### src/rtl/cla_adder_pipe.sv
// cla_adder_pipe: pipelined carry-lookahead adder/subtractor built from 4-bit lookahead groups.
// Optional clamp-on-overflow mode is enabled by defining CLA_ADD_SATURATE_EN (adds the sat input).
module cla_adder_pipe #(
  parameter int WIDTH  = 32,
  parameter int STAGES = 2
) (
  input  logic             clk,
  input  logic             rst_n,
  input  logic             in_valid,
  output logic             in_ready,
  input  logic [WIDTH-1:0] a,
  input  logic [WIDTH-1:0] b,
  input  logic             sub,
  input  logic             cin,
`ifdef CLA_ADD_SATURATE_EN
  input  logic             sat,
`endif
  output logic             out_valid,
  input  logic             out_ready,
  output logic [WIDTH-1:0] sum,
  output logic             cout,
  output logic             ovf,
  output logic             zero
);
  localparam int NG  = WIDTH / 4;
  localparam int GPS = NG / STAGES;
  localparam int SW  = 4 * GPS;

  // Returns {carry_out, sum[3:0]}; carry_out formed from group G/P, not rippled.
  function automatic logic [4:0] cla4(input logic [3:0] x, input logic [3:0] y, input logic ci);
    logic [3:0] g, p, c;
    logic       gg, pp;
    g    = x & y;
    p    = x ^ y;
    c[0] = ci;
    c[1] = g[0] | (p[0] & ci);
    c[2] = g[1] | (p[1] & g[0]) | (p[1] & p[0] & ci);
    c[3] = g[2] | (p[2] & g[1]) | (p[2] & p[1] & g[0]) | (p[2] & p[1] & p[0] & ci);
    gg   = g[3] | (p[3] & g[2]) | (p[3] & p[2] & g[1]) | (p[3] & p[2] & p[1] & g[0]);
    pp   = &p;
    return {gg | (pp & ci), p ^ c};
  endfunction

  logic [STAGES:0]   rdy;
  logic [STAGES-1:0] vld;

  assign rdy[STAGES] = out_ready;
  assign in_ready    = rdy[0];
  assign out_valid   = vld[STAGES-1];

  for (genvar gi = 0; gi < STAGES; gi++) begin : g_stage
    // Operand bits not yet consumed when entering this stage.
    localparam int RIN = WIDTH - gi * SW;

    logic [RIN-1:0]         a_in, bx_in;
    logic                   c_in, v_in, v_q, c_out, cc;
    logic [SW-1:0]          gsum;
    logic [(gi+1)*SW-1:0]   nsum;
    logic [4:0]             t;
`ifdef CLA_ADD_SATURATE_EN
    logic                   sat_in;
`endif

    if (gi == 0) begin : g_src
      assign a_in  = a;
      assign bx_in = b ^ {WIDTH{sub}};
      assign c_in  = sub | cin;
      assign v_in  = in_valid;
      assign nsum  = gsum;
`ifdef CLA_ADD_SATURATE_EN
      assign sat_in = sat;
`endif
    end else begin : g_src
      assign a_in  = g_stage[gi-1].g_mid.a_q;
      assign bx_in = g_stage[gi-1].g_mid.bx_q;
      assign c_in  = g_stage[gi-1].g_mid.c_q;
      assign v_in  = vld[gi-1];
      assign nsum  = {gsum, g_stage[gi-1].g_mid.sum_q};
`ifdef CLA_ADD_SATURATE_EN
      assign sat_in = g_stage[gi-1].g_mid.sat_q;
`endif
    end

    always_comb begin
      cc   = c_in;
      gsum = '0;
      t    = '0;
      for (int j = 0; j < GPS; j++) begin
        t              = cla4(a_in[j*4 +: 4], bx_in[j*4 +: 4], cc);
        gsum[j*4 +: 4] = t[3:0];
        cc             = t[4];
      end
      c_out = cc;
    end

    assign rdy[gi] = ~v_q | rdy[gi+1];
    assign vld[gi] = v_q;

    always_ff @(posedge clk or negedge rst_n) begin
      if (!rst_n)       v_q <= 1'b0;
      else if (rdy[gi]) v_q <= v_in;
    end

    if (gi < STAGES - 1) begin : g_mid
      logic [RIN-SW-1:0]    a_q, bx_q;
      logic [(gi+1)*SW-1:0] sum_q;
      logic                 c_q;
`ifdef CLA_ADD_SATURATE_EN
      logic                 sat_q;
`endif
      always_ff @(posedge clk or negedge rst_n) begin
        if (!rst_n) begin
          a_q   <= '0;
          bx_q  <= '0;
          sum_q <= '0;
          c_q   <= 1'b0;
`ifdef CLA_ADD_SATURATE_EN
          sat_q <= 1'b0;
`endif
        end else if (rdy[gi] && v_in) begin
          a_q   <= a_in[RIN-1:SW];
          bx_q  <= bx_in[RIN-1:SW];
          sum_q <= nsum;
          c_q   <= c_out;
`ifdef CLA_ADD_SATURATE_EN
          sat_q <= sat_in;
`endif
        end
      end
    end else begin : g_last
      logic [WIDTH-1:0] fsum, sum_q;
      logic             ovf_w, cout_q, ovf_q, zero_q;

      // Flags and clamp are resolved before the final register so outputs are stable under stall.
      always_comb begin
        ovf_w = (a_in[RIN-1] == bx_in[RIN-1]) & (nsum[WIDTH-1] != a_in[RIN-1]);
        fsum  = nsum;
`ifdef CLA_ADD_SATURATE_EN
        if (sat_in && ovf_w)
          fsum = a_in[RIN-1] ? {1'b1, {(WIDTH-1){1'b0}}} : {1'b0, {(WIDTH-1){1'b1}}};
`endif
      end

      always_ff @(posedge clk or negedge rst_n) begin
        if (!rst_n) begin
          sum_q  <= '0;
          cout_q <= 1'b0;
          ovf_q  <= 1'b0;
          zero_q <= 1'b0;
        end else if (rdy[gi] && v_in) begin
          sum_q  <= fsum;
          cout_q <= c_out;
          ovf_q  <= ovf_w;
          zero_q <= (fsum == '0);
        end
      end

      assign sum  = sum_q;
      assign cout = cout_q;
      assign ovf  = ovf_q;
      assign zero = zero_q;
    end
  end
endmodule
### config.mk
export PLATFORM = asap7
export DESIGN_NAME = cla_adder_pipe
export DESIGN_NICKNAME = d
export VERILOG_FILES = /design/src/rtl/cla_adder_pipe.sv
export SDC_FILE = /design/constraint.sdc
export NUM_CORES = 1
export LEC_CHECK = 0
export BUFFER_PORTS_ARGS = -buffer_cell BUFx2_ASAP7_75t_R
export CORE_MARGIN = 1
export CORE_UTILIZATION = 40
export CORNER = WC
export DETAILED_ROUTE_END_ITERATION = 6
export PLACE_DENSITY_LB_ADDON = 0.2
export SYNTH_ARGS = -nofsm -noshare
export SYNTH_HDL_FRONTEND = slang
export SYNTH_SLANG_ARGS = --single-unit
export TNS_END_PERCENT = 10
### constraint.sdc
# times in ps, capacitances in fF
create_clock -name clk -period 1780 [get_ports clk]
set_input_delay 89 -clock clk [delete_from_list [all_inputs] [get_ports clk]]
set_output_delay 89 -clock clk [all_outputs]
set_load 1 [all_outputs]
==> impl_metrics.tcl, run 1 <==
set metrics [dict create \
    status "completed" \
    numPortBuffers 106 \
    cts_max_path_buffers 2 \
    grt_pass1_vias 5920 \
    synth_top_cell_by_area "DFFASRHQNx1" \
    cts_buffers 9 \
    finalHoldViolations 0 \
    nFillCells 1209 \
    critPathTopFamily "simple AND/OR/NAND/NOR gates" \
    holdBufCountCts 0 \
    drive_above_1_share 0.422 \
    rows 55 \
    ys_types 38 \
    hpwl_um 1430 \
    wl_per_cell_um 1.92 \
    dp.cells 929 \
    crit_path_end_kind "register" \
    post-route-drc-count 0 \
    insertedDiodeCount 0 \
    m4_usage 0.0208 \
    path_max_fanout 4 \
    p_leak_uw 0.918 \
    slowest_stage "DFFASRHQNx1" \
    fin_crit_sh 0.425 \
    core_area_um2 222 \
    p_int_uw 114 \
    ys_seq_elements 86 \
    grt.total_usage 0.0772 \
    grt_max_degree 54 \
    worstMarginPinSlew_ps 230 \
    cts_setup_buffers 0 \
    critPathKind "reg2reg" \
    slew_viol_final 0 \
    slew_headroom 0.280 \
    num_vias 6317 \
    setup-tns-final_ps 0 \
    grt_overflow 0 \
    die_w_um 17.0 \
    crit_path_cell_trace "XOR2x2 > AND4x1 > AOI211x1 > OA21x2 > FAx1 > INVx1 > AND4x1 > AND5x1 > NAND3x1 > OR3x1 > NOR3x1 > OA211x2 > AO22x2" \
    ir_worst_vdd_uv 555 \
    fp.dieH_um 17.0 \
    total_power_uw 177 \
    route.antenna.remaining_nets 0 \
    drtIter0Drc 216 \
    postSynthAreaPerCell_um2 0.138 \
    worst_hold_slack_ps 9.16 \
    rsz0062_at_grt "false" \
    grtUsagem2 0.192 \
    clock_sinks 86 \
    gp_congestion 0.566 \
    synth_warnings 1 \
    cts_tree "done" \
    p_sw_uw 62.4 \
    layout_min_cycle_time_ps 756 \
    via_per_inst 6.68 \
    sw_frac_of_total 0.352 \
    power_frac_seq 0.380 \
    syn_to_final_growth_pct 15.7 \
    clock_latency_ps 96 \
    p_per_area_nw_per_um2 1690 \
    route.m4.wl_um 153 \
    yosysSeqAreaShare 0.361 \
    grt_pass1_wl_um 2890 \
    combPwrFrac 0.476 \
    crit_buf_inv 1 \
    dieArea_um2 290 \
    wl_m2_um 769 \
    arrival_ps 823 \
    detail_route.first_pass.iterations 3 \
    clock_tree.root_cell "BUFx4" \
    startpoint_type "register" \
    io_pins 107 \
    cap_viol_max_count 0 \
    gr-max-usage-layer "M2" \
    slowest_delay_ps 128 \
    fmax_mhz 1320 \
    cts_resized 0 \
    grtUsagem3 0.144 \
    syn_area_um2 90.4 \
    drt_wl_total_um 1810 \
    start_util 0.407 \
    synth_top_area_share 0.361 \
    htreeDepth 3 \
    setup_violations 0 \
    skew_ps 6.84 \
    hold_class "in2reg" \
    synthTopCellsByArea "DFFASRHQNx1 36%, XNOR2x2 7.6%, OA21x2 7.2%, XOR2x2 5.9%, AO21x1 5.8%" \
    wl_m3_um 824 \
    clk_pin_slew_ps 41 \
    crit_top_cell "AND4x1" \
    syn_inst 655 \
    instances_no_fill 945 \
    cp.required_ps 1848 \
    clockPowerShare 0.144 \
    layout.nets 909 \
]
[per-stage QoR]
stage	instance area [um2]	worst slack (ps)	utilization
2_1_floorplan	94.1	1072	-
3_3_place_gp	103	1028	0.464
3_5_place_dp	103	1011	0.464
4_1_cts	105	1024	0.471
5_1_grt	105	996	0.471
6_report	105	1024	0.471
[power groups by stage]
| stage | Sequential (uW) | Clock [uW] | Combinational (uW) |
|---|---|---|---|
| after global placement | 68.4 | 0 | 84.0 |
| after floorplan | 66.5 | 0 | 67.6 |
| final | 67.3 | 25.6 | 84.3 |
| after global routing | 68.2 | 27.6 | 89.0 |
| after detailed placement | 68.7 | 0 | 84.8 |
| after CTS | 67.5 | 26.2 | 85.0 |
[cell type report]
type / instances / area, um2 / area share
Clock inverter: 5 / 0.408 / 0.00390
Inverter: 72 / 3.15 / 0.0301
Tap cell: 110 / 3.21 / 0.0307
Sequential cell: 86 / 32.6 / 0.312
Clock buffer: 11 / 1.17 / 0.0112
Multi-Input combinational cell: 463 / 52.1 / 0.498
Timing Repair Buffer: 112 / 8.21 / 0.0785
Tie cell: 86 / 3.76 / 0.0360
[cell families after synthesis]
logic type	count (synthesis)	share of synthesized area
xor gates and xnor gates	81	0.145
DFF	86	0.361
buffers and inverters	105	0.0624
AOI/OAI and AO/OA	175	0.206
and+or+nand+nor	183	0.183
other	1	0.000484
adders and majority gates	24	0.0421
[path summary, 6_finish.rpt]
check	startpoint	to	slack (ps)	cells past startpoint
setup / recovery	g_stage[0].g_mid.a_q[4]	zero	1024	13
hold reg to reg	g_stage[0].g_mid.sum_q[0]	g_stage[0].g_mid.sum_q[0]	84	1
max in group asynchronous	rst_n	g_stage[0].g_mid.sum_q[7]	1545	2
hold / removal	out_ready	out_valid	9	2
min in group asynchronous	rst_n	sum[30]	20	1
setup reg to reg	g_stage[0].g_mid.a_q[4]	zero	1024	13
[state kept, by name, summed over array words and instances (netlist names)]
signal / flops
cout: 1
g_stage.g_mid.a_q: 16
g_stage.g_mid.bx_q: 16
g_stage.g_mid.c_q: 1
g_stage.g_mid.sum_q: 16
g_stage.v_q: 1
out_valid: 1
ovf: 1
sum: 32
zero: 1
[placed cells by master, fill, tap and decap left out, drive strengths merged, types with 30 or more instances in the layout]
cell / instances
INV: 77
XOR2: 35
XNOR2: 46
OA21: 64
NAND2: 53
NOR2: 30
AND2: 30
TIEHI: 86
BUF: 123
DFFASRHQN: 86
AO21: 60
[layer usage]
layer / vias up / share of wire
M1: 2412 / -
M2: 3531 / 0.42
M3: 302 / 0.45
M4: 72 / 0.084
M5: 0 / 0.036
M6: 0 / 0
M7: - / 0
[synthesized netlist by cell type]
cell / number
XNOR2x2: 43
INVx1: 72
AO21x1: 60
OA221x2: 1
XNOR2x1: 3
MAJx2: 15
AND4x2: 1
OA211x2: 19
AO22x2: 1
XOR2x2: 33
OR2x2: 12
BUFx3: 1
AO22x1: 2
BUFx6f: 1
TIEHIx1: 1
OAI21x1: 4
AND3x1: 19
XOR2x1: 2
OAI22x1: 2
NAND3x1: 2
OR4x1: 1
OA22x2: 2
AO221x1: 9
FAx1: 9
DFFASRHQNx1: 86
NOR2x1: 30
AND4x1: 5
OA21x2: 64
AOI21x1: 6
BUFx2: 31
AND5x1: 2
OR3x2: 1
OR3x1: 24
AOI211x1: 3
NAND2x1: 53
NOR3x1: 3
AND2x2: 30
OA31x2: 2
(Power assumes the default switching activity.)
==> inputs of run 2 (changes only) <==
clock period = 740 ps   (was 1780 ps; I/O delays follow)
==> run 2 against run 1 <==
Against the previous run:
- sequential share of layout area decreased by 1.4 points
- first-iteration DRC count decreased by 30%
- setup slack got worse by 1000 ps
- die area unchanged
- combinational power increased to 2.5 times the previous value
- fmax increased by 3.6%
- clock power increased to 2.5 times the previous value
- via count increased by 3.4%
- worst hold slack got worse by 1.6 ps
- clock-buffer cell count decreased by 1
- sequential power increased by 140%
- cell count increased by 6.8%
- critical endpoint unchanged
==> impl_metrics.tcl, run 2 (synthesis results as in run 1) <==
set metrics [dict create \
    setup_ws_ps 10.7 \
    ir_worst_vdd_uv 1260 \
    cts_max_path_buffers 2 \
    combPwrFrac 0.487 \
    arrival_ps 798 \
    skew_ps 6.62 \
    crit_path_end_kind "register" \
    final_cell_mix "168 x BUFx2, 86 x DFFASRHQNx1, 86 x TIEHIx1" \
    path_max_fanout 4 \
    finalHoldViolations 0 \
    critPathKind "reg2reg" \
    drtIter0Drc 152 \
    grt_max_degree 66 \
    sw_frac_of_total 0.355 \
    grt_pass1_wl_um 2970 \
    seq_area_um2 32.6 \
    final_cell_area_um2 110 \
    crit_path_cell_trace "XOR2x1 > AND4x1 > AOI211x1 > OA21x2 > FAx1 > BUFx3 > INVx2 > AND4x1 > AND5x1 > NAND3x1 > OR3x1 > NOR3x1 > OA211x2 > AO22x2" \
    multiInputGateArea_um2 52.1 \
    slowest_delay_ps 119 \
    fp.dieH_um 17.0 \
    clock_latency_ps 96 \
    final_core_util 0.493 \
    fmax_mhz 1370 \
    nFillCells 1234 \
    p_leak_uw 0.986 \
    detail_route.first_pass.iterations 4 \
    insertedDiodeCount 0 \
    power_frac_seq 0.366 \
    dieArea_um2 290 \
    clock_tree.root_cell "BUFx4" \
    wl_per_cell_um 1.83 \
    gp_congestion 0.578 \
    worstMarginPinSlew_ps 259 \
    crit_buf_inv 2 \
    io_pins 107 \
    p_int_uw 281 \
    r2r_slack_ps 11 \
    layout_commonest_cell "BUFx2" \
    hpwl_um 1440 \
    rsz0062_at_grt "true" \
    fin_crit_sh 0.986 \
    numPortBuffers 106 \
    cp.required_ps 809 \
    dp.cells 937 \
    num_vias 6531 \
    crit_top_cell "AND4x1" \
    setup_violations 0 \
    layout.nets 973 \
    grt.total_usage 0.0793 \
    htreeDepth 3 \
    slew_headroom 0.190 \
    status "completed" \
    hold_class "in2reg" \
    post-route-drc-count 0 \
    drive_above_1_share 0.464 \
    p_per_area_nw_per_um2 3990 \
    grt_pass1_vias 6211 \
    instances_no_fill 1009 \
    placed_area_um2 104 \
    cap_viol_max_count 0 \
    die_w_um 17.0 \
    core_area_um2 222 \
    drt_wl_total_um 1850 \
    startpoint_type "register" \
    clk_pin_slew_ps 41 \
    via_per_inst 6.47 \
    grt_overflow 0 \
    cts_tree "done" \
    p_sw_uw 155 \
    layout_min_cycle_time_ps 729 \
    start_util 0.407 \
    syn_to_final_growth_pct 21.2 \
    slowest_stage "DFFASRHQNx1" \
    slew_viol_final 0 \
    largest_reg_flops 32 \
    critPathTopFamily "simple AND/OR/NAND/NOR gates" \
    route.antenna.remaining_nets 0 \
    clock_sinks 86 \
    setup-tns-final_ps 0 \
    rows 55 \
    cts_buffers 9 \
    clockPowerShare 0.148 \
    post-place-ws_ps -8.88 \
]
run 2: cell types whose count changed in the layout (fill, tap and decap cells not counted), sizes merged:
cell / delta
BUF: +63
INV: +1
run 2: what timing repair did:
item                                   4_1_cts  5_1_grt
setup endpoints to repair                    1        1
setup buffers                                5        2
pin swaps                                    1        9
resized for setup                            0        1
hold buffers                                35       14
endpoints found under the hold margin       83       17
run 2: worst register-to-register path, delay by kind of cell, from the launching register on:
kind,cells,stage delay (ps)
and+or+nand+nor,6,243
AOI/OAI and AO/OA,4,173
DFF,1,119
adders and majority gates,1,67
buffers and inverters,2,52
xor gates and xnor gates,1,49
run 2: through the flow:
stage,hold slack (ps),power (uW)
after floorplan,8.75,321
after global placement,61.9,367
after detailed placement,62.8,370
after CTS,0.0386,437
after global routing,0.821,456
final,7.51,437
run 2: path summary, 6_finish.rpt:
check | start | cells past startpoint | endpoint
worst max-delay path | g_stage[0].g_mid.bx_q[3] | 14 | zero
worst min-delay path | b[29] | 3 | g_stage[0].g_mid.bx_q[13]
worst max register to register | g_stage[0].g_mid.bx_q[3] | 14 | zero
worst min register to register | ovf | 1 | ovf
max in group asynchronous | rst_n | 4 | g_stage[0].g_mid.a_q[8]
min in group asynchronous | rst_n | 3 | sum[27]
run 2: final cells by class:
| type | count | area share |
|---|---|---|
| Multi-Input combinational cell | 463 | 0.476 |
| Sequential cell | 86 | 0.298 |
| Timing Repair Buffer | 176 | 0.119 |
| Tie cell | 86 | 0.0343 |
| Tap cell | 110 | 0.0293 |
| Inverter | 72 | 0.0289 |
| Clock buffer | 10 | 0.0103 |
| Clock inverter | 6 | 0.00493 |
run 2: routing by layer:
layer	wire length, um	GRT usage	share of wire	up-vias
M2	762	0.194	0.41	3632
M7	0	0	0	-
M5	65	0.0199	0.035	0
M1	-	-	-	2542
M4	136	0.0205	0.074	66
M3	880	0.154	0.48	291
M6	0	0	0	0
run 2: power by group through the flow:
stage	sequential, uW	clock (uW)	combinational [uW]
6_report	160	64.5	213
3_5_place_dp	163	0	207
5_1_grt	162	69.1	225
4_1_cts	160	65.6	211
3_3_place_gp	163	0	205
2_1_floorplan	160	0	162
==> inputs of run 3 (changes only) <==
CORE_ASPECT_RATIO = 1.5   (was unset)
CTS_BUF_LIST = BUFx8_ASAP7_75t_R   (was unset)
==> run 3 against run 2 <==
Against the previous run:
- via count is 3.4% lower
- critical path depth down 1
- cell count is 0.50% lower
- core utilization is 0.13 points lower
- register-to-register slack better by 10 ps
- final area fell by 0.86%
- clock power up 20%
- critical path type unchanged
- largest power group unchanged
- highest routed layer unchanged
==> impl_metrics.tcl, run 3 (synthesis results as in run 1) <==
set metrics [dict create \
    fmax_mhz 1390 \
    p_leak_uw 0.968 \
    drt_wl_total_um 1840 \
    grt_max_degree 62 \
    total_power_uw 450 \
    skew_ps 4.28 \
    worstMarginPinSlew_ps 252 \
    crit_path_end_kind "register" \
    worst_hold_slack_ps 3.53 \
    dp.cells 963 \
    via_per_inst 6.28 \
    wl_per_cell_um 1.83 \
    clock_tree.root_cell "BUFx8" \
    finalHoldViolations 0 \
    instances_no_fill 1004 \
    crit_buf_inv 1 \
    status "completed" \
    startpoint_type "register" \
    grt_pass1_vias 6196 \
    clock_sinks 86 \
    final_cell_mix "141 x BUFx2, 86 x DFFASRHQNx1, 86 x TIEHIx1" \
    crit_top_cell "AND4x1" \
    critPathKind "reg2reg" \
    num_vias 6307 \
    core_area_um2 221 \
    drive_above_1_share 0.443 \
    grt_pass1_wl_um 2960 \
    htreeDepth 3 \
    dieArea_um2 291 \
    cts_buffers 9 \
    cap_viol_max_count 0 \
    gp_congestion 0.541 \
    slew_viol_final 0 \
    arrival_ps 768 \
    ir_worst_vdd_uv 1110 \
    cp.required_ps 789 \
    cts_tree "done" \
    grt.total_usage 0.0785 \
    insertedDiodeCount 0 \
    crit_path_cell_trace "XOR2x1 > AND4x1 > AOI211x1 > OA21x2 > FAx1 > INVx1 > AND4x1 > AND5x1 > NAND3x1 > OR3x1 > NOR3x1 > OA211x2 > AO22x2" \
    slowest_stage "DFFASRHQNx1" \
    drtIter0Drc 91 \
    cts_resized 0 \
    numPortBuffers 106 \
    fin_crit_sh 0.972 \
    hpwl_um 1450 \
    layout_commonest_cell "BUFx2" \
    die_w_um 14.3 \
    cts_max_path_buffers 2 \
    io_pins 107 \
    rr_endpoint "zero" \
    post-route-drc-count 0 \
    start_util 0.409 \
    layout_min_cycle_time_ps 719 \
    path_max_fanout 4 \
    rr_worst_depth 13 \
    layout.nets 944 \
    rows 67 \
    clock_latency_ps 77 \
    critPathTopFamily "simple AND/OR/NAND/NOR gates" \
    wl_m2_um 645 \
    grt_overflow 0 \
    route.antenna.remaining_nets 0 \
    syn_to_final_growth_pct 20.1 \
    setup_violations 0 \
    slew_headroom 0.213 \
    wl_m3_um 1000 \
    largest_reg_flops 32 \
    hold_class "in2async" \
    slowest_delay_ps 115 \
    fp.dieH_um 20.4 \
    r2r_slack_ps 21 \
    route.m4.wl_um 120 \
    clk_pin_slew_ps 25 \
    rsz0062_at_grt "false" \
    p_per_area_nw_per_um2 4140 \
    rr_startpoint "g_stage[0].g_mid.bx_q[3]" \
    detail_route.first_pass.iterations 4 \
]
## run 3: cell types whose count changed in the layout (fill, tap and decap cells not counted), moves of 2 or more
cell	delta
INVx3	+2
INVx5	-2
INVx4	-3
BUFx8	+11
BUFx2	-27
BUFx4	-9
INVx1	+3
## run 3: worst max-delay path by stage
stage / from / end / slack (ps) / cells past startpoint
global route: g_stage[0].g_mid.bx_q[3] / zero / 0.1 / 13
global placement: g_stage[0].g_mid.bx_q[3] / zero / 15 / 13
finish: g_stage[0].g_mid.bx_q[3] / zero / 21 / 13
floorplan: g_stage[0].g_mid.a_q[4] / zero / 32 / 13
CTS: g_stage[0].g_mid.bx_q[3] / zero / 0.6 / 13
detailed placement: g_stage[0].g_mid.bx_q[3] / zero / -7 / 13
## run 3: report_power, final
part	switching, uW	leakage (uW)	internal (uW)
clock network	36.6	0.0402	41.0
registers	21.8	0.217	138
logic	92.7	0.711	118
total	151	0.968	298
## run 3: layout make-up
type                       count  area, um2
sequential                    86       32.6
tie                           86       3.76
multi-input combinational    463       52.1
clock inverter                 5      0.306
timing repair buffer         147       10.8
inverter                      72       3.15
tap                          134       3.91
fill                        1198        112
clock buffer                  11       1.92
## run 3: routing by layer
layer,up-vias,share of wire,track usage
M4,65,0.065,0.0200
M7,-,0,0
M3,262,0.54,0.177
M6,0,0,0
M5,0,0.039,0.0257
M2,3498,0.35,0.157
M1,2482,-,-
## run 3: timing repair
action,4_1_cts,5_1_grt
pin swaps,1,7
hold buffers,16,0
setup buffers,6,3
endpoints found under the hold margin,15,0
setup endpoints to repair,1,1
## run 3: worst register-to-register path, delay by kind of cell (launching register included)
family	cells	stage delay (ps)
fa+ha+maj	1	81
flops	1	115
simple gates	6	250
xor+xnor	1	54
buf+inv	1	27
compound gates	4	164
## run 3: through the flow
stage | util | setup WS (ps) | cell area (um2) | setup TNS [ps]
floorplan | - | 32.4 | 94.1 | 0
detailed placement | 0.473 | -7.49 | 104 | -7.49
finish | 0.492 | 21.0 | 109 | 0
CTS | 0.491 | 0.567 | 108 | 0
global route | 0.492 | 0.105 | 109 | 0
global placement | 0.473 | 15.4 | 104 | 0
